This design was run with modified .lib files in place of the original ASAP7 PDK's. Gate delays, capacitances and power were changed (see the excerpt below), so these are not the results of the original ASAP7. The PDK's .lef, .gds and wire RC files are unchanged.

[config.mk]
export PLATFORM = asap7
export DESIGN_NAME = pipe_div_unwind
export DESIGN_NICKNAME = d
export VERILOG_FILES = /design/src/rtl/pipe_pkg.sv /design/src/rtl/pipe_div_unwind_step.sv /design/src/rtl/pipe_div_unwind.sv
export SDC_FILE = /design/constraint.sdc
export NUM_CORES = 1
export LEC_CHECK = 0
export ABC_CLOCK_PERIOD_IN_PS = 260
export BC_NLDM_LIB_FILES = /design/modified/asap7sc7p5t_AO_RVT_FF_nldm_211120.lib /design/modified/asap7sc7p5t_INVBUF_RVT_FF_nldm_220122.lib /design/modified/asap7sc7p5t_OA_RVT_FF_nldm_211120.lib /design/modified/asap7sc7p5t_SIMPLE_RVT_FF_nldm_211120.lib /design/modified/asap7sc7p5t_SEQ_RVT_FF_nldm_220123.lib
export BUFFER_PORTS_ARGS = -buffer_cell BUFx4_ASAP7_75t_R
export CAP_MARGIN = 0
export CORE_ASPECT_RATIO = 0.7
export CORE_MARGIN = 3
export CORE_UTILIZATION = 55
export CORNER = BC
export CTS_BUF_LIST = BUFx2_ASAP7_75t_R
export CTS_CLUSTER_DIAMETER = 15
export DETAILED_ROUTE_END_ITERATION = 10
export PLACE_DENSITY_LB_ADDON = 0.05
export SLEW_MARGIN = 25
export SYNTH_ARGS = -nofsm -noshare
export SYNTH_HDL_FRONTEND = slang
export SYNTH_HIERARCHICAL = 1
export SYNTH_MINIMUM_KEEP_SIZE = 0
export SYNTH_SLANG_ARGS = --single-unit
[constraint.sdc]
# times in ps, capacitances in fF
create_clock -name clk -period 260 [get_ports clk]
set_clock_uncertainty 20 [all_clocks]
set_input_delay 39 -clock clk [delete_from_list [all_inputs] [get_ports clk]]
set_output_delay 39 -clock clk [all_outputs]
set_load 0.5 [all_outputs]
[src/rtl/pipe_pkg.sv]
// ============================================================================
// Module      : pipe_pkg
// Description : Shared width, state encoding and constants for the arithmetic
//               pipeline unwind divider.
// Revision    : 1.0 - initial release
// ============================================================================
`default_nettype none

package pipe_pkg;

  // Default pipeline word width
  localparam int PIPE_N = 10;

  // Divider control states
  typedef enum logic [1:0] {
    IDLE = 2'd0,
    BUSY = 2'd1,
    DONE = 2'd2
  } state_t;

  // Quotient reported for a divide by zero: all ones at the default width,
  // and the fill bit used to build it at any other width
  localparam logic              PIPE_DIVZ_FILL = 1'b1;
  localparam logic [PIPE_N-1:0] PIPE_DIVZ_Q    = {PIPE_N{PIPE_DIVZ_FILL}};

endpackage : pipe_pkg

`default_nettype wire

[src/rtl/pipe_div_unwind_step.sv]
// ============================================================================
// Module      : pipe_div_step
// Description : One combinational restoring-division iteration. Shifts the
//               next dividend bit into the partial remainder, trial-subtracts
//               the divisor and keeps the difference when it does not borrow.
// Revision    : 1.0 - initial release
// ============================================================================
`default_nettype none

module pipe_div_step #(
  parameter int N = 10
) (
  input  logic [N-1:0] rem_i,      // current partial remainder (always < divisor)
  input  logic         dvd_msb_i,  // dividend bit being brought down
  input  logic [N-1:0] dsr_i,      // divisor
  output logic [N-1:0] rem_o,      // next partial remainder
  output logic         qbit_o      // quotient bit produced by this step
);

  logic [N:0] w_shift;
  logic [N:0] w_trial;
  logic       w_borrow;

  // Because rem_i < divisor, the shifted value is below 2*divisor, so the
  // trial magnitude is always under 2^N and bit N is exactly the borrow.
  always_comb begin
    w_shift  = {rem_i, dvd_msb_i};
    w_trial  = w_shift - {1'b0, dsr_i};
    w_borrow = w_trial[N];
    qbit_o   = ~w_borrow;
    rem_o    = w_borrow ? w_shift[N-1:0] : w_trial[N-1:0];
  end

endmodule : pipe_div_step

`default_nettype wire

[src/rtl/pipe_div_unwind.sv]
// ============================================================================
// Module      : pipe_div_unwind
// Description : Iterative restoring divider (one quotient bit per clock) that
//               recovers q = f / d and r = f mod d from a pipeline product word
//               and its multiplier operand, with valid/ready on both sides.
//               Optional macro PIPE_DIV_FASTPATH_EN: resolve f < d in one clock.
// Revision    : 1.0 - initial release
// ============================================================================
`default_nettype none

module pipe_div_unwind
  import pipe_pkg::*;
#(
  parameter int N = PIPE_N
) (
  input  logic         clk,
  input  logic         rst_n,
  input  logic         in_valid,
  output logic         in_ready,
  input  logic [N-1:0] f,
  input  logic [N-1:0] d,
  output logic         out_valid,
  input  logic         out_ready,
  output logic [N-1:0] q,
  output logic [N-1:0] r,
  output logic         div_zero
);

  localparam int           CW       = $clog2(N + 1);
  localparam logic [N-1:0] C_DIVZ_Q = {N{PIPE_DIVZ_FILL}};

  state_t        state_q, state_d;
  logic [CW-1:0] cnt_q;
  logic [N-1:0]  rem_q;      // partial remainder
  logic [N-1:0]  dvd_q;      // dividend bits still to consume, quotient shifts in
  logic [N-1:0]  dsr_q;      // latched divisor
  logic [N-1:0]  q_q;
  logic [N-1:0]  r_q;
  logic          divz_q;
  logic          short_q;    // op resolves without iterating (d == 0 or fast path)
  logic          short_dz_q; // the short op is a divide by zero

  logic          w_accept;
  logic          w_last;
  logic          w_fast;
  logic [N-1:0]  w_rem_next;
  logic          w_qbit;

  assign w_accept = (state_q == IDLE) && in_valid;
  assign w_last   = (state_q == BUSY) && (cnt_q == CW'(1));

`ifdef PIPE_DIV_FASTPATH_EN
  assign w_fast = (f < d);
`else
  assign w_fast = 1'b0;
`endif

  pipe_div_step #(.N(N)) u_step (
    .rem_i     (rem_q),
    .dvd_msb_i (dvd_q[N-1]),
    .dsr_i     (dsr_q),
    .rem_o     (w_rem_next),
    .qbit_o    (w_qbit)
  );

  // State register
  always_ff @(posedge clk or negedge rst_n) begin
    if (!rst_n) begin
      state_q <= IDLE;
    end else begin
      state_q <= state_d;
    end
  end

  // Next-state and handshake outputs
  always_comb begin
    state_d   = state_q;
    in_ready  = 1'b0;
    out_valid = 1'b0;
    case (state_q)
      IDLE: begin
        in_ready = 1'b1;
        if (in_valid) state_d = BUSY;
      end
      BUSY: begin
        if (cnt_q == CW'(1)) state_d = DONE;
      end
      DONE: begin
        out_valid = 1'b1;
        if (out_ready) state_d = IDLE;
      end
      default: state_d = IDLE;
    endcase
  end

  // Operand capture, iteration and result load
  always_ff @(posedge clk or negedge rst_n) begin
    if (!rst_n) begin
      cnt_q      <= '0;
      rem_q      <= '0;
      dvd_q      <= '0;
      dsr_q      <= '0;
      q_q        <= '0;
      r_q        <= '0;
      divz_q     <= 1'b0;
      short_q    <= 1'b0;
      short_dz_q <= 1'b0;
    end else if (w_accept) begin
      dvd_q  <= f;
      dsr_q  <= d;
      rem_q  <= '0;
      divz_q <= 1'b0;
      if (d == '0) begin
        // Divide by zero: one clock, no iterations
        cnt_q      <= CW'(1);
        short_q    <= 1'b1;
        short_dz_q <= 1'b1;
      end else if (w_fast) begin
        cnt_q      <= CW'(1);
        short_q    <= 1'b1;
        short_dz_q <= 1'b0;
      end else begin
        cnt_q      <= CW'(N);
        short_q    <= 1'b0;
        short_dz_q <= 1'b0;
      end
    end else if (state_q == BUSY) begin
      cnt_q <= cnt_q - CW'(1);
      if (!short_q) begin
        rem_q <= w_rem_next;
        dvd_q <= {dvd_q[N-2:0], w_qbit};
      end
      if (w_last) begin
        if (short_q) begin
          // dvd_q still holds f untouched on the short path
          q_q    <= short_dz_q ? C_DIVZ_Q : '0;
          r_q    <= dvd_q;
          divz_q <= short_dz_q;
        end else begin
          q_q    <= {dvd_q[N-2:0], w_qbit};
          r_q    <= w_rem_next;
          divz_q <= 1'b0;
        end
      end
    end
  end

  assign q        = q_q;
  assign r        = r_q;
  assign div_zero = divz_q;

endmodule : pipe_div_unwind

`default_nettype wire

[asap7_excerpts/config.mk]
# From asap7/config.mk (excerpt)
# The design's config.mk overrides what is set with ?=.
export DONT_USE_CELLS          = *x1p*_ASAP7* *xp*_ASAP7*
export DONT_USE_CELLS          += SDF* ICG*
export PLACE_DENSITY ?= 0.60
export MIN_ROUTING_LAYER       ?= M2
export MIN_CLK_ROUTING_LAYER   ?= M4
export MAX_ROUTING_LAYER       ?= M7
[asap7_excerpts/tech.lef]
# From asap7/lef/asap7_tech_1x_201209.lef (excerpt)
LAYER M1
  TYPE ROUTING ;
  DIRECTION VERTICAL ;
  PITCH 0.036 ;
  WIDTH 0.018 ;
END M1
LAYER M2
  TYPE ROUTING ;
  DIRECTION HORIZONTAL ;
  WIDTH 0.018 ;
  PITCH 0.045 0.036 ;
END M2
LAYER M3
  TYPE ROUTING ;
  DIRECTION VERTICAL ;
  PITCH 0.036 ;
  WIDTH 0.018 ;
END M3
LAYER M4
  TYPE ROUTING ;
  DIRECTION HORIZONTAL ;
  PITCH 0.048 ;
  WIDTH 0.024 ;
END M4
LAYER M5
  TYPE ROUTING ;
  DIRECTION VERTICAL ;
  PITCH 0.048 ;
  WIDTH 0.024 ;
END M5
LAYER M6
  TYPE ROUTING ;
  DIRECTION HORIZONTAL ;
  PITCH 0.064 ;
  WIDTH 0.032 ;
END M6
LAYER M7
  TYPE ROUTING ;
  DIRECTION VERTICAL ;
  PITCH 0.064 ;
  WIDTH 0.032 ;
  TYPE ROUTING ;
  DIRECTION VERTICAL ;
END M7
# From asap7/lef/asap7sc7p5t_28_R_1x_220121a.lef (excerpt)
SITE asap7sc7p5t
  CLASS CORE ;
  SIZE 0.054 BY 0.270 ;
END asap7sc7p5t
[asap7_excerpts/setRC.tcl]
# From asap7/setRC.tcl (excerpt)
# kohm/um and fF/um, for estimates until the routed wires are extracted.
set_layer_rc -layer M2 -resistance 4.62311E-02 -capacitance 1.84542E-01
set_layer_rc -layer M3 -resistance 3.63251E-02 -capacitance 1.53955E-01
set_layer_rc -layer M4 -resistance 2.03083E-02 -capacitance 1.89434E-01
set_layer_rc -layer M5 -resistance 1.93005E-02 -capacitance 1.71593E-01
set_layer_rc -layer M6 -resistance 1.18619E-02 -capacitance 1.76146E-01
set_layer_rc -layer M7 -resistance 1.25311E-02 -capacitance 1.47030E-01
set_wire_rc -signal -resistance 3.23151E-02 -capacitance 1.73323E-01
set_wire_rc -clock -resistance 5.13971E-02 -capacitance 1.44549E-01
[asap7_excerpts/modified/cells.lib]
/* modified .lib: these are not the original PDK's values */
/* An excerpt, not the whole library; the values are the modified ones that the flow read. Cells:
   for some kinds of gate, the type with the most total area after synthesis of run 1. It also
   covers part of the worst setup path after synthesis of run 1. Delay tables are given for some
   arcs of that path, cut to the rows and columns near its slews and loads. Of an arc's conditions,
   only those that set its delay on the path are kept. The other tables are samples, cut to their
   first index points. Units and nominal conditions, the same in each file, are given once.
   Everything else is left out. */
/* /design/modified/asap7sc7p5t_AO_RVT_FF_nldm_211120.lib (modified) */
library (asap7sc7p5t_AO_RVT_FF_nldm_211120) {
  delay_model : table_lookup;
  capacitive_load_unit (1,ff);
  leakage_power_unit : "1pW";
  time_unit : "1ps";
  voltage_unit : "1V";
  input_threshold_pct_fall : 50;
  input_threshold_pct_rise : 50;
  nom_voltage : 0.77;
  output_threshold_pct_fall : 50;
  output_threshold_pct_rise : 50;
  slew_lower_threshold_pct_fall : 10;
  slew_lower_threshold_pct_rise : 10;
  slew_upper_threshold_pct_fall : 90;
  slew_upper_threshold_pct_rise : 90;
  lu_table_template (delay_template_7x7_x1) {
    variable_1 : input_net_transition;
    variable_2 : total_output_net_capacitance;
  }
  power_lut_template (power_template_7x7_x1) {
    variable_1 : input_transition_time;
    variable_2 : total_output_net_capacitance;
  }
  cell (AO211x2_ASAP7_75t_R) {
    area : 0.23328;
    pin (Y) {
      direction : output;
      function : "(A1 * A2) + (B) + (C)";
      timing () {
        related_pin : "B";
        timing_sense : positive_unate;
        timing_type : combinational;
        when : "(A1 * !A2 * !C)";
        cell_fall (delay_template_7x7_x1) {
          index_1 ("5, 10");
          index_2 ("1.44, 2.88, 5.76");
          values ( \
            "16.4206, 18.8447, 22.8454", \
            "17.529, 19.9391, 23.9485" \
          );
        }
      }
    }
    pin (A1) {
      direction : input;
      capacitance : 1.11892;
    }
    pin (A2) {
      direction : input;
      capacitance : 1.06029;
    }
    pin (B) {
      direction : input;
      capacitance : 1.01224;
    }
    pin (C) {
      direction : input;
      capacitance : 1.05735;
    }
  }
  cell (AOI21x1_ASAP7_75t_R) {
    area : 0.11664;
    leakage_power () {
      value : 50.8993;
    }
    pin (Y) {
      direction : output;
      function : "(!A1 * !B) + (!A2 * !B)";
      internal_power () {
        related_pin : "B";
        when : "(!A1 * !A2)";
        rise_power (power_template_7x7_x1) {
          index_1 ("5, 10");
          index_2 ("0.36, 0.72, 1.44");
          values ( \
            "0.409248, 0.415273, 0.421536", \
            "0.402361, 0.405704, 0.4116" \
          );
        }
      }
    }
    pin (A1) {
      direction : input;
      capacitance : 1.38856;
    }
    pin (A2) {
      direction : input;
      capacitance : 1.22054;
    }
    pin (B) {
      direction : input;
      capacitance : 1.39061;
    }
  }
}
/* /design/modified/asap7sc7p5t_INVBUF_RVT_FF_nldm_220122.lib (modified) */
library (asap7sc7p5t_INVBUF_RVT_FF_nldm_211120) {
  lu_table_template (delay_template_7x7_x1) {
    variable_1 : input_net_transition;
    variable_2 : total_output_net_capacitance;
  }
  power_lut_template (power_template_7x7_x1) {
    variable_1 : input_transition_time;
    variable_2 : total_output_net_capacitance;
  }
  cell (BUFx12f_ASAP7_75t_R) {
    area : 0.26244;
    pin (Y) {
      direction : output;
      function : "A";
      timing () {
        related_pin : "A";
        timing_sense : positive_unate;
        timing_type : combinational;
        cell_rise (delay_template_7x7_x1) {
          index_1 ("5, 10");
          index_2 ("11.52, 23.04");
          values ( \
            "10.2217, 12.6329", \
            "11.359, 13.7681" \
          );
        }
      }
    }
    pin (A) {
      direction : input;
      capacitance : 2.47166;
    }
  }
  cell (BUFx2_ASAP7_75t_R) {
    area : 0.0729;
    leakage_power () {
      value : 45.2289;
    }
    pin (Y) {
      direction : output;
      function : "A";
    }
    pin (A) {
      direction : input;
      capacitance : 0.54819;
    }
  }
  cell (INVx1_ASAP7_75t_R) {
    area : 0.04374;
    leakage_power () {
      value : 18.9174;
    }
    pin (Y) {
      direction : output;
      function : "!A";
      internal_power () {
        related_pin : "A";
        rise_power (power_template_7x7_x1) {
          index_1 ("5, 10, 20");
          index_2 ("0.72, 1.44, 2.88");
          values ( \
            "0.162359, 0.167214, 0.171199", \
            "0.156323, 0.159246, 0.162204", \
            "0.158432, 0.159573, 0.160526" \
          );
        }
      }
    }
    pin (A) {
      direction : input;
      capacitance : 0.683716;
    }
  }
  cell (INVx3_ASAP7_75t_R) {
    area : 0.0729;
    pin (Y) {
      direction : output;
      function : "!A";
      timing () {
        related_pin : "A";
        timing_sense : negative_unate;
        timing_type : combinational;
        cell_rise (delay_template_7x7_x1) {
          index_1 ("5, 10, 20");
          index_2 ("1.44, 2.88, 5.76, 11.52");
          values ( \
            "4.07427, 5.31201, 7.74458, 12.5606", \
            "5.1924, 6.80928, 9.35615, 14.2438", \
            "6.78939, 8.90248, 12.2434, 17.4257" \
          );
        }
      }
    }
    pin (A) {
      direction : input;
      capacitance : 1.95945;
    }
  }
}
/* /design/modified/asap7sc7p5t_OA_RVT_FF_nldm_211120.lib (modified) */
library (asap7sc7p5t_OA_RVT_FF_nldm_211120) {
  lu_table_template (delay_template_7x7_x1) {
    variable_1 : input_net_transition;
    variable_2 : total_output_net_capacitance;
  }
  cell (OA211x2_ASAP7_75t_R) {
    area : 0.11664;
    leakage_power () {
      value : 52.7376;
    }
    pin (Y) {
      direction : output;
      function : "(A1 * B * C) + (A2 * B * C)";
      timing () {
        related_pin : "A2";
        timing_sense : positive_unate;
        timing_type : combinational;
        cell_fall (delay_template_7x7_x1) {
          index_1 ("5, 10");
          index_2 ("1.44, 2.88, 5.76");
          values ( \
            "16.0286, 18.0426, 21.3155", \
            "16.9614, 18.9674, 22.2446" \
          );
        }
      }
    }
    pin (A1) {
      direction : input;
      capacitance : 0.584459;
    }
    pin (A2) {
      direction : input;
      capacitance : 0.616053;
    }
    pin (B) {
      direction : input;
      capacitance : 0.471978;
    }
    pin (C) {
      direction : input;
      capacitance : 0.483042;
    }
  }
}
/* /design/modified/asap7sc7p5t_SIMPLE_RVT_FF_nldm_211120.lib (modified) */
library (asap7sc7p5t_SIMPLE_RVT_FF_nldm_250407) {
  lu_table_template (delay_template_7x7) {
    variable_1 : input_net_transition;
    variable_2 : total_output_net_capacitance;
  }
  cell (AND2x2_ASAP7_75t_R) {
    area : 0.08748;
    cell_leakage_power : 47.5225;
    leakage_power () {
      value : 47.5225;
    }
    pin (Y) {
      direction : output;
      function : "(A * B)";
      timing () {
        related_pin : "B";
        timing_sense : positive_unate;
        timing_type : combinational;
        cell_rise (delay_template_7x7) {
          index_1 ("10, 20, 40");
          index_2 ("1.44, 2.88");
          values ( \
            "14.5667, 16.8422", \
            "16.9933, 19.2676", \
            "20.202, 22.5222" \
          );
        }
      }
    }
    pin (A) {
      direction : input;
      capacitance : 0.480698;
    }
    pin (B) {
      direction : input;
      capacitance : 0.490459;
    }
  }
  cell (MAJx2_ASAP7_75t_R) {
    area : 0.13122;
    cell_leakage_power : 83.4013;
    leakage_power () {
      value : 83.4013;
    }
    pin (Y) {
      direction : output;
      function : "(A * B) + (A * C) + (B * C)";
      timing () {
        related_pin : "C";
        timing_sense : positive_unate;
        timing_type : combinational;
        when : "(!A * B)";
        cell_fall (delay_template_7x7) {
          index_1 ("20, 40, 80");
          index_2 ("1.44, 2.88");
          values ( \
            "19.3183, 21.4244", \
            "22.5885, 24.7507", \
            "27.2994, 29.5829" \
          );
        }
      }
    }
    pin (A) {
      direction : input;
      capacitance : 0.686493;
    }
    pin (B) {
      direction : input;
      capacitance : 1.30073;
    }
    pin (C) {
      direction : input;
      capacitance : 1.12014;
    }
  }
  cell (NAND2x1_ASAP7_75t_R) {
    area : 0.08748;
    cell_leakage_power : 46.0044;
    leakage_power () {
      value : 46.0044;
    }
    pin (Y) {
      direction : output;
      function : "(!A) + (!B)";
      timing () {
        related_pin : "B";
        timing_sense : negative_unate;
        timing_type : combinational;
        cell_fall (delay_template_7x7) {
          index_1 ("20, 40");
          index_2 ("0.72, 1.44");
          values ( \
            "7.60173, 10.0583", \
            "9.10399, 12.4007" \
          );
        }
      }
    }
    pin (A) {
      direction : input;
      capacitance : 1.06819;
    }
    pin (B) {
      direction : input;
      capacitance : 1.06974;
    }
  }
  cell (NOR3x1_ASAP7_75t_R) {
    area : 0.16038;
    cell_leakage_power : 26.6677;
    leakage_power () {
      value : 26.6677;
    }
    pin (Y) {
      direction : output;
      function : "(!A * !B * !C)";
      timing () {
        related_pin : "A";
        timing_sense : negative_unate;
        timing_type : combinational;
        cell_rise (delay_template_7x7) {
          index_1 ("5, 10, 20");
          index_2 ("0.72, 1.44");
          values ( \
            "8.97227, 11.7328", \
            "10.7945, 13.592", \
            "13.0968, 16.7793" \
          );
        }
      }
    }
    pin (A) {
      direction : input;
      capacitance : 1.40653;
    }
    pin (B) {
      direction : input;
      capacitance : 1.36856;
    }
    pin (C) {
      direction : input;
      capacitance : 1.33006;
    }
  }
  cell (OR3x1_ASAP7_75t_R) {
    area : 0.08748;
    cell_leakage_power : 51.6928;
    leakage_power () {
      value : 51.6928;
    }
    pin (Y) {
      direction : output;
      function : "(A) + (B) + (C)";
      timing () {
        related_pin : "A";
        timing_sense : positive_unate;
        timing_type : combinational;
        cell_rise (delay_template_7x7) {
          index_1 ("5, 10, 20");
          index_2 ("0.72, 1.44");
          values ( \
            "8.4877, 10.2562", \
            "9.68337, 11.4541", \
            "11.3166, 13.1128" \
          );
        }
      }
    }
    pin (A) {
      direction : input;
      capacitance : 0.509882;
    }
    pin (B) {
      direction : input;
      capacitance : 0.478286;
    }
    pin (C) {
      direction : input;
      capacitance : 0.504089;
    }
  }
  cell (TIEHIx1_ASAP7_75t_R) {
    area : 0.04374;
    cell_leakage_power : 0.553501;
    leakage_power () {
      value : 0.553501;
    }
    pin (H) {
      direction : output;
      function : "1";
    }
  }
  cell (XNOR2x1_ASAP7_75t_R) {
    area : 0.17496;
    cell_leakage_power : 137.143;
    leakage_power () {
      value : 137.143;
    }
    pin (Y) {
      direction : output;
      function : "(A * B) + (!A * !B)";
      timing () {
        related_pin : "B";
        timing_sense : positive_unate;
        timing_type : combinational;
        when : "A";
        cell_rise (delay_template_7x7) {
          index_1 ("5, 10");
          index_2 ("1.44, 2.88, 5.76");
          values ( \
            "20.9717, 24.2367, 29.917", \
            "22.1965, 25.4666, 31.1708" \
          );
        }
      }
    }
    pin (A) {
      direction : input;
      capacitance : 1.5131;
    }
    pin (B) {
      direction : input;
      capacitance : 1.52932;
    }
  }
}
/* /design/modified/asap7sc7p5t_SEQ_RVT_FF_nldm_220123.lib (modified) */
library (asap7sc7p5t_SEQ_RVT_FF_nldm_220123) {
  lu_table_template (delay_template_7x7) {
    variable_1 : input_net_transition;
    variable_2 : total_output_net_capacitance;
  }
  power_lut_template (passive_power_template_7x1) {
    variable_1 : input_transition_time;
  }
  cell (DFFASRHQNx1_ASAP7_75t_R) {
    area : 0.37908;
    leakage_power () {
      value : 131.563;
    }
    pin (QN) {
      direction : output;
      function : "IQN";
      timing () {
        related_pin : "CLK";
        timing_sense : non_unate;
        timing_type : rising_edge;
        cell_rise (delay_template_7x7) {
          index_1 ("5, 10");
          index_2 ("0.72, 1.44, 2.88");
          values ( \
            "28.0774, 30.7616, 35.1921", \
            "29.2288, 31.9208, 36.3534" \
          );
        }
      }
    }
    pin (CLK) {
      direction : input;
      capacitance : 0.548436;
      internal_power () {
        when : "(!D * !RESETN * !SETN * !QN)";
        rise_power (passive_power_template_7x1) {
          index_1 ("5, 10");
          values ( \
            "0.491715, 0.4846" \
          );
        }
      }
    }
    pin (D) {
      direction : input;
      capacitance : 0.679538;
    }
    pin (RESETN) {
      direction : input;
      capacitance : 0.875171;
    }
    pin (SETN) {
      direction : input;
      capacitance : 1.26926;
    }
    ff (IQN,IQNN) {
      clear : "!SETN";
      clocked_on : "CLK";
      next_state : "!D";
      preset : "!RESETN";
    }
  }
}
# results with the modified .lib
### Cells and area after synthesis of run 1, for the excerpt's cell types

Cells by type
* DFFASRHQNx1: number 58, area 21.987 um^2
* INVx1: number 66, area 2.887 um^2
* AOI21x1: number 23, area 2.683 um^2
* AND2x2: number 24, area 2.100 um^2
* XNOR2x1: number 12, area 2.100 um^2
* OA211x2: number 16, area 1.866 um^2
* NAND2x1: number 19, area 1.662 um^2
* BUFx2: number 13, area 0.948 um^2
* MAJx2: number 7, area 0.919 um^2
* OR3x1: number 6, area 0.525 um^2
* AO211x2: number 2, area 0.467 um^2
* BUFx12f: number 1, area 0.262 um^2
* NOR3x1: number 1, area 0.160 um^2
* INVx3: number 1, area 0.073 um^2
* TIEHIx1: number 1, area 0.044 um^2
* types not in the excerpt (26): number 144, area 16.957 um^2
* all cells: number 394, area 55.637 um^2

### Cell delays on the worst setup path before layout of run 1

OpenSTA, ideal clock, no wires.

* path type: reg2reg
* clock arrival at the launching flip-flop: 0.0 ps

Arcs
* DFFASRHQNx1: timing arc CLK to QN, transitions rise to rise, input slew 0.0 ps, fanout 3, output load 2.32 fF, cell delay 32.3 ps
* INVx1: timing arc A to Y, transitions rise to fall, input slew 18.2 ps, fanout 2, output load 1.74 fF, cell delay 10.0 ps
* INVx1: timing arc A to Y, transitions fall to rise, input slew 12.2 ps, fanout 2, output load 1.96 fF, cell delay 10.2 ps
* AND2x2: timing arc B to Y, transitions rise to rise, input slew 13.8 ps, fanout 1, output load 1.72 fF, cell delay 15.9 ps
* FAx1: timing arc CI to CON, transitions rise to fall, input slew 8.5 ps, fanout 2, output load 1.95 fF, cell delay 14.2 ps
* MAJx2: timing arc C to Y, transitions fall to fall, input slew 26.1 ps, fanout 2, output load 1.32 fF, cell delay 20.1 ps
* OA211x2: timing arc A2 to Y, transitions fall to fall, input slew 7.1 ps, fanout 3, output load 2.38 fF, cell delay 17.7 ps
* OA211x2: timing arc A1 to Y, transitions fall to fall, input slew 9.8 ps, fanout 1, output load 1.01 fF, cell delay 16.2 ps
* AO211x2: timing arc B to Y, transitions fall to fall, input slew 7.3 ps, fanout 5, output load 5.12 fF, cell delay 22.5 ps
* INVx3: timing arc A to Y, transitions fall to rise, input slew 16.2 ps, fanout 2, output load 2.96 fF, cell delay 8.2 ps
* BUFx12f: timing arc A to Y, transitions rise to rise, input slew 9.8 ps, fanout 11, output load 13.01 fF, cell delay 11.6 ps
* AND2x4: timing arc A to Y, transitions rise to rise, input slew 8.5 ps, fanout 1, output load 1.52 fF, cell delay 12.4 ps
* XNOR2x1: timing arc B to Y, transitions rise to rise, input slew 5.7 ps, fanout 2, output load 1.59 fF, cell delay 21.5 ps
* NAND2x1: timing arc B to Y, transitions rise to fall, input slew 24.5 ps, fanout 1, output load 0.47 fF, cell delay 7.0 ps
* OA211x2: timing arc C to Y, transitions fall to fall, input slew 9.1 ps, fanout 1, output load 1.39 fF, cell delay 20.4 ps
* AOI21x1: timing arc B to Y, transitions fall to rise, input slew 8.0 ps, fanout 1, output load 0.68 fF, cell delay 8.1 ps

* arrival time: 248.4 ps
* required time: 228.6 ps
* setup slack: -19.8 ps

# results with the modified .lib
==> reports/metrics.yaml, run 1 <==
grt-busiest-layer: "M2"
setup.worst_path.class: "reg -> reg"
fraction_of_final_layout_cells_sized_beyond_drive_strength_1_pct: 36.8
final_nets: 570
syn-cell-area_um2: 55.6
min-delay-path-class: "in -> reg"
timing.final.hold_violations: 0
crit_arrival_ps: 283
timing.final.max_slew_violations: 0
fillers: 526
achievable-frequency_ghz: 3.56
post-route-drc-count: 0
violations: "negative setup slack"
clkSinkCount: 58
post_drt_wl_per_cell_um: 2.10
die_w_um: 18.0
worst_path_dominant_cell_family: "compound AO/OA/AOI/OAI gates"
p_per_area_nw_per_um2: 52400
crit_chain: "INVx1 -> INVx1 -> AND2x2 -> FAx1 -> MAJx2 -> OA211x2 -> OA211x2 -> AO211x2 -> BUFx6f -> OR3x1 -> XNOR2x1 -> NAND2x1 -> OA211x2 -> AOI21x1"
die_height_um: 14.4
synth_largest_area_cell: "DFFASRHQNx1"
grt_usage_pct: 5.83
globalRoute.totalOverflow: 0
worst_path_largest_cell_delay_ps: 33
final_cell_area_um2: 68.7
synthArstFlopShare_pct: 100
place_congestion: 0.570
detail_route.wirelength.m2_um: 499
max-vdd-ir-drop_mv: 12.7
drt-total-wl_um: 1280
power_leakage_nw: 22.5
timing.final.ws_setup_ps: -21.0
dr.pass1.iters: 4
grt_setup_unrepaired: "true"
clock_path_buffers: 2
period_minus_ws_final_ps: 281
ys_warn_count: 33
clock_tree_from_tritoncts: "built"
ys_types: 41
worst_path_most_repeated_cell: "OA211x2"
htree_levels: 3
core_area_um2: 97.1
worst_skew_pair.late_latency_ps: 33
via_per_inst: 6.98
synth.ff_latch_count: 58
inserted_clock_buffers: 9
required_ps: 262
synthesis.instances: 394
timing.final.setup_violations: 18
clkSlewWorstSetupHoldPaths_ps: 18
grt_start_max_net_pins: 59
period_utilization_post_route_pct: 108
critical_path.slowest_cell: "DFFASRHQNx1"
wl_m4_um: 164
outcome: "complete, but fails checks"
initial_utilization_pct: 57.3
tightest_slew_ps: 112
first_iter_violations: 124
antenna_cells: 0
synth_ff_type: "DFFASRHQNx1"
report.power.total_w: 0.00360
setup.worst_path.start_class: "flop"
max_cap_violations: 0
port_buffers: 46
place_hpwl_um: 982
m4_usage_pct: 2.66
synth.yosys.seq_area_share_pct: 39.5
rrSetupSlack_ps: -21
capturing_element_type_of_the_critical_path: "flop"
area_delta_synth_final_pct: 23.5
die_area_um2: 260
top_cell_type_s_share_of_synthesized_area_pct: 39.5
routed-wl-m3_um: 570
first_global_vias: 3789
critical_path_peak_fanout: 4
synthesis.area_per_instance_um2: 0.141
floorplan.io_pins: 47
max_slew_margin_pct: 64.8
global_route.usage.m2_pct: 13.8
vias: 4251
place_area_um2: 66.3
grt_first_pass_wirelength_um: 1950
worstPathBufferInverterCount: 3
netlist_top_cells_area: "DFFASRHQNx1 (40%), INVx1 (5.2%), AOI21x1 (4.8%), AO21x1 (4.7%), AND2x2 (3.8%)"
number_of_cell_rows: 30
route.antenna.remaining_nets: 0
cts-root-buf: "BUFx2"
gr-usage-m3_pct: 10.4
## flip-flops by register name (all words and copies together), names as in the netlist
| name | count |
|---|---|
| dsr_q | 10 |
| state_q | 2 |
| rem_q | 10 |
| div_zero | 1 |
| short_dz_q | 1 |
| cnt_q | 4 |
| r | 10 |
| q | 10 |
| dvd_q | 10 |
## final cells by class
| type | instances | area, um^2 | area share, % |
|---|---|---|---|
| timing repair inverter | 1 | 0.0583 | 0.0849 |
| sequential | 58 | 22.0 | 32.0 |
| tie | 58 | 2.54 | 3.69 |
| inverter | 67 | 2.97 | 4.33 |
| tap | 60 | 1.75 | 2.55 |
| timing repair buffer | 107 | 10.1 | 14.7 |
| clock buffer | 11 | 0.802 | 1.17 |
| clock inverter | 4 | 0.277 | 0.403 |
| multi-input combinational | 243 | 28.2 | 41.0 |
## through the flow
stage	setup slack (ps)	cells	hold WS [ps]	setup TNS [ps]	utilization, %
CTS	-15.4	597	0.0993	-126	69.7
global route	-26.2	609	1.05	-294	70.8
detailed placement	-16.7	579	11.8	-115	68.3
floorplan	-19.1	451	6.15	-134	-
finish	-21.0	609	4.48	-200	70.8
global placement	-12.9	579	11.4	-83.6	68.3
## synth_stat cells, types with 2 or more instances
library cell  count
AND2x4            2
OA31x2            3
AO31x2            2
OR5x1             2
INVx1            66
AO32x1           11
AO21x1           30
XNOR2x2           7
AOI21x1          23
AND4x1           12
OA211x2          16
AO211x2           2
AOI211x1         11
OR4x1             4
DFFASRHQNx1      58
OAI21x1           3
BUFx3             5
AND3x1           21
OA21x2            5
MAJx2             7
OR3x1             6
AO221x1           5
NAND2x2           3
BUFx6f            6
XNOR2x1          12
AO22x1            2
OR2x2             3
NAND2x1          19
AND2x2           24
BUFx2            13
## worst register-to-register path, stage by stage, from the launching register on
cell,delay (ps)
DFFASRHQNx1,33
INVx1,8
INVx1,9
AND2x2,16
FAx1,14
MAJx2,21
OA211x2,18
OA211x2,17
AO211x2,22
BUFx6f,13
OR3x1,21
XNOR2x1,19
NAND2x1,8
OA211x2,22
AOI21x1,9
## worst paths after layout
kind / depth (start not counted) / to / startpoint
max in group asynchronous: 2 / cnt_q[0]$_DFFE_PN0P_ / rst_n
min reg2reg: 1 / r[6]$_DFFE_PN0P_ / r[6]$_DFFE_PN0P_
min: 3 / state_q[1]$_DFFE_PN0P_ / out_ready
min in group asynchronous: 2 / dsr_q[8]$_DFFE_PN0P_ / rst_n
max reg2reg: 14 / r[7]$_DFFE_PN0P_ / dvd_q[9]$_DFFE_PN0P_
max: 14 / r[7]$_DFFE_PN0P_ / dvd_q[9]$_DFFE_PN0P_
## cell usage in the layout, fill, tap and decap left out, types with 4 or more instances in the layout
master,n
AND2x2,23
AND3x1,21
AND4x1,12
AO21x1,29
AO221x1,5
AO32x1,11
AOI211x1,11
AOI21x1,23
BUFx2,21
BUFx3,47
BUFx4,46
BUFx6f,4
DFFASRHQNx1,58
INVx1,66
MAJx2,7
NAND2x1,19
OA211x2,16
OA21x2,5
OR3x1,6
OR4x1,4
TIEHIx1,58
XNOR2x1,12
XNOR2x2,7
## power by group
group          switching [W]  internal (W)  total (W)
Combinational       0.000971       0.00141    0.00238
Sequential          0.000136      0.000871    0.00101
Clock               0.000131     0.0000809   0.000212
Total                0.00124       0.00236    0.00360
## per-layer routing
metal,vias up,part of all wire [%]
M7,-,0
M6,0,0
M5,0,3.5
M4,33,13
M3,278,45
M2,2363,39
M1,1577,-
## cell families (layout without fill, tap and decap cells)
group	after synthesis	count (layout)	share of synthesized area, %
and+or+nand+nor	102	102	17.6
xor gates and xnor gates	19	19	5.79
adders and majority gates	8	8	2.02
AOI/OAI and AO/OA	114	114	25.1
buffers and inverters	92	190	9.85
DFF	58	58	39.5
other	1	58	0.0786
## what timing repair did
item / 4_1_cts / 5_1_grt
pin swaps: 4 / 11
gates cloned: 0 / 1
setup buffers: 3 / 1
hold buffers: 0 / 10
endpoints found under the setup margin: 14 / 20
hold endpoints to repair: 0 / 11
gates resized for setup: 2 / 2
No activity file was read; power rests on OpenSTA's default activity.
==> run 2: changes to the inputs <==
GPL_TIMING_DRIVEN = 0   (was unset)
# results with the modified .lib
==> run 2 against run 1 <==
The run still ends with negative setup slack unresolved. Clock-buffer cell count decreased by 2. Register-to-register slack got worse by 3 ps. Largest cell class unchanged. Cell count decreased by 2.6%. Critical path depth increased by 2. Sequential power about the same. Fmax decreased by 1.1%. First-iteration DRC count increased by 8.9%. Largest power group unchanged. Sequential share of layout area increased by 0.55 points. Non-clock buffer count decreased by 16. Via count decreased by 3.3%. Global-route usage decreased by 0.073 points.
==> reports/metrics.yaml, run 2 (same netlist as run 1, synthesis figures left out) <==
dr.pass1.iters: 4  # unchanged
core_area_um2: 97.1  # unchanged
timing.final.max_slew_violations: 0  # unchanged
timing.final.setup_violations: 18  # unchanged
period_minus_ws_final_ps: 284  # +3.05 ps
worstReg2RegStart: "dvd_q[9]$_DFFE_PN0P_"
route.antenna.remaining_nets: 0  # unchanged
htree_levels: 3  # unchanged
fin_cells: 593  # -2.6%
holdWs_ps: 2.63  # -1.85 ps
die_w_um: 18.0  # unchanged
instance_count_on_the_critical_path: 16  # +2
rrSetupSlack_ps: -24  # -3 ps
dp.cells: 557  # -3.8%
grt_first_pass_wirelength_um: 1940  # -0.82%
die_area_um2: 260  # unchanged
grt_usage_pct: 5.76  # -0.073 points
required_ps: 263  # about the same
area_delta_synth_final_pct: 21.4
port_buffers: 46  # unchanged
worst_path_dominant_cell_family: "compound AO/OA/AOI/OAI gates"
via_per_inst: 6.93  # -0.68%
place_area_um2: 64.6  # -2.7%
swShare_pct: 35.0  # +0.55 points
clkSlewWorstSetupHoldPaths_ps: 18  # about the same
pwr-share-seq_pct: 28.7  # +0.7 points
die_height_um: 14.4  # unchanged
critical_path.slowest_cell: "DFFASRHQNx1"
worstRegToRegCells: 16  # +2
max_cap_violations: 0  # unchanged
critical_path_peak_fanout: 8  # +4
capturing_element_type_of_the_critical_path: "flop"
crit_arrival_ps: 287  # +4 ps
report.power.total_w: 0.00347  # -3.5%
setup.worst_path.start_class: "flop"
p_per_area_nw_per_um2: 51400  # -1.9%
number_of_cell_rows: 30  # unchanged
worst_path_largest_cell_delay_ps: 37  # +3 ps
regToRegEndpoint: "r[9]$_DFFE_PN0P_"
vias: 4111  # -3.3%
pwr-share-clk_pct: 6.1  # +0.2 points
first_global_vias: 3741  # -1.3%
initial_utilization_pct: 57.3  # unchanged
max-vdd-ir-drop_mv: 10.7  # -16%
setup.worst_path.class: "reg -> reg"
post_drt_wl_per_cell_um: 2.06  # -2.0%
worstPathBufferInverterCount: 5  # +2
tightest_slew_ps: 137  # +25.0 ps
grt_start_max_net_pins: 59  # unchanged
clkSinkCount: 58  # unchanged
globalRoute.totalOverflow: 0  # unchanged
cts-root-buf: "BUFx2"
place_hpwl_um: 944  # -3.9%
place_congestion: 0.566  # -0.60%
inserted_clock_buffers: 9  # unchanged
clock_path_buffers: 2  # unchanged
period_utilization_post_route_pct: 109  # +1.2 points
final_nets: 553  # -3.0%
power.net_switching_w: 0.00121  # -2.0%
violations: "negative setup slack"
grt_setup_unrepaired: "true"
clock_tree_from_tritoncts: "built"
post-route-drc-count: 0  # unchanged
fraction_of_final_layout_cells_sized_beyond_drive_strength_1_pct: 36.2  # -0.58 points
power_leakage_nw: 22.2  # -1.1%
most_frequent_cells_in_the_layout: "INVx1 (58), DFFASRHQNx1 (58), TIEHIx1 (58)"
max_slew_margin_pct: 57.0  # -7.8 points
timing.final.hold_violations: 0  # unchanged
internal-power_w: 0.00226  # -4.3%
worst_skew_pair.late_latency_ps: 34  # about the same
final_cell_area_um2: 67.5  # -1.7%
worst_path_most_repeated_cell: "OA211x2"
dp_worst_setup_slack_ps: -41.1  # -24.3 ps
drt-total-wl_um: 1220  # -4.6%
timing.final.ws_setup_ps: -24.1  # -3.05 ps
min-delay-path-class: "in -> async"
first_iter_violations: 135  # +8.9%
crit_chain: "INVx2 -> INVx2 -> AND2x4 -> FAx1 -> MAJx2 -> OA211x2 -> OA211x2 -> AO211x2 -> INVx3 -> BUFx12f -> BUFx6f -> AO31x2 -> OR4x1 -> NAND2x1 -> OA211x2 -> AOI21x1"
outcome: "complete, but fails checks"
achievable-frequency_ghz: 3.52  # -1.1%
p_comb_share_pct: 65.2  # -0.9 points
antenna_cells: 0  # unchanged
floorplan.io_pins: 47  # unchanged
run 2: changes by cell type in the layout (fill, tap and decap cells not counted), sizes merged:
| cell | before | now |
|---|---|---|
| BUF | 118 | 100 |
| INV | 72 | 74 |
run 2: how the worst max path moves through the flow:
stage                               startpoint          endpoint  slack [ps]
after floorplan           dvd_q[9]$_DFFE_PN0P_  r[8]$_DFFE_PN0P_         -19
after global placement    dvd_q[9]$_DFFE_PN0P_  r[5]$_DFFE_PN0P_         -41
after CTS                 dvd_q[9]$_DFFE_PN0P_  r[5]$_DFFE_PN0P_         -23
after global routing      dvd_q[9]$_DFFE_PN0P_  r[9]$_DFFE_PN0P_         -31
final                     dvd_q[9]$_DFFE_PN0P_  r[9]$_DFFE_PN0P_         -24
after detailed placement  dvd_q[9]$_DFFE_PN0P_  r[5]$_DFFE_PN0P_         -41
run 2: area by class of cell:
class,instances,area (um^2)
Fill cell,531,29.6
Inverter,67,3.08
Tap cell,60,1.75
Buffer,25,2.52
Sequential cell,58,22.0
Tie cell,58,2.54
Timing Repair Buffer,66,6.36
Clock inverter,7,0.481
Clock buffer,9,0.656
Multi-Input combinational cell,243,28.2
run 2: what timing repair did:
item / 4_1_cts / 5_1_grt
endpoints found under the setup margin: 21 / 21
hold buffers: 4 / 6
endpoints found under the hold margin: 4 / 18
gates resized for setup: 7 / 3
pin swaps: 21 / 14
setup buffers: 9 / 2
run 2: worst register-to-register path: stages, from the launching register on:
cell and delay [ps]:
DFFASRHQNx1 37, INVx2 8, INVx2 7, AND2x4 13
FAx1 14, MAJx2 21, OA211x2 19, OA211x2 17
AO211x2 20, INVx3 10, BUFx12f 11, BUFx6f 13
AO31x2 14, OR4x1 14, NAND2x1 8, OA211x2 19
AOI21x1 9
run 2: stage by stage:
stage	setup TNS (ps)	utilization [%]
final	-239	69.6
after global routing	-353	69.6
after CTS	-246	69.0
after detailed placement	-500	66.5
after global placement	-491	66.5
after floorplan	-134	-
run 2: layer usage:
| layer | share of wire, % | track usage [%] | up-vias | wire length (um) |
|---|---|---|---|---|
| M5 | 3.9 | 1.65 | 0 | 48 |
| M6 | 0 | 0 | 0 | 0 |
| M3 | 44 | 9.88 | 320 | 531 |
| M7 | 0 | 0 | - | 0 |
| M4 | 16 | 2.86 | 42 | 193 |
| M1 | - | - | 1547 | - |
| M2 | 37 | 13.9 | 2202 | 447 |
run 2: power groups by stage:
stage | clock [W] | sequential (W) | combinational, W
6_report | 0.000211 | 0.000996 | 0.00226
5_1_grt | 0.000222 | 0.00100 | 0.00236
4_1_cts | 0.000213 | 0.000994 | 0.00228
3_5_place_dp | 0 | 0.00101 | 0.00212
3_3_place_gp | 0 | 0.00101 | 0.00210
2_1_floorplan | 0 | 0.000989 | 0.00179
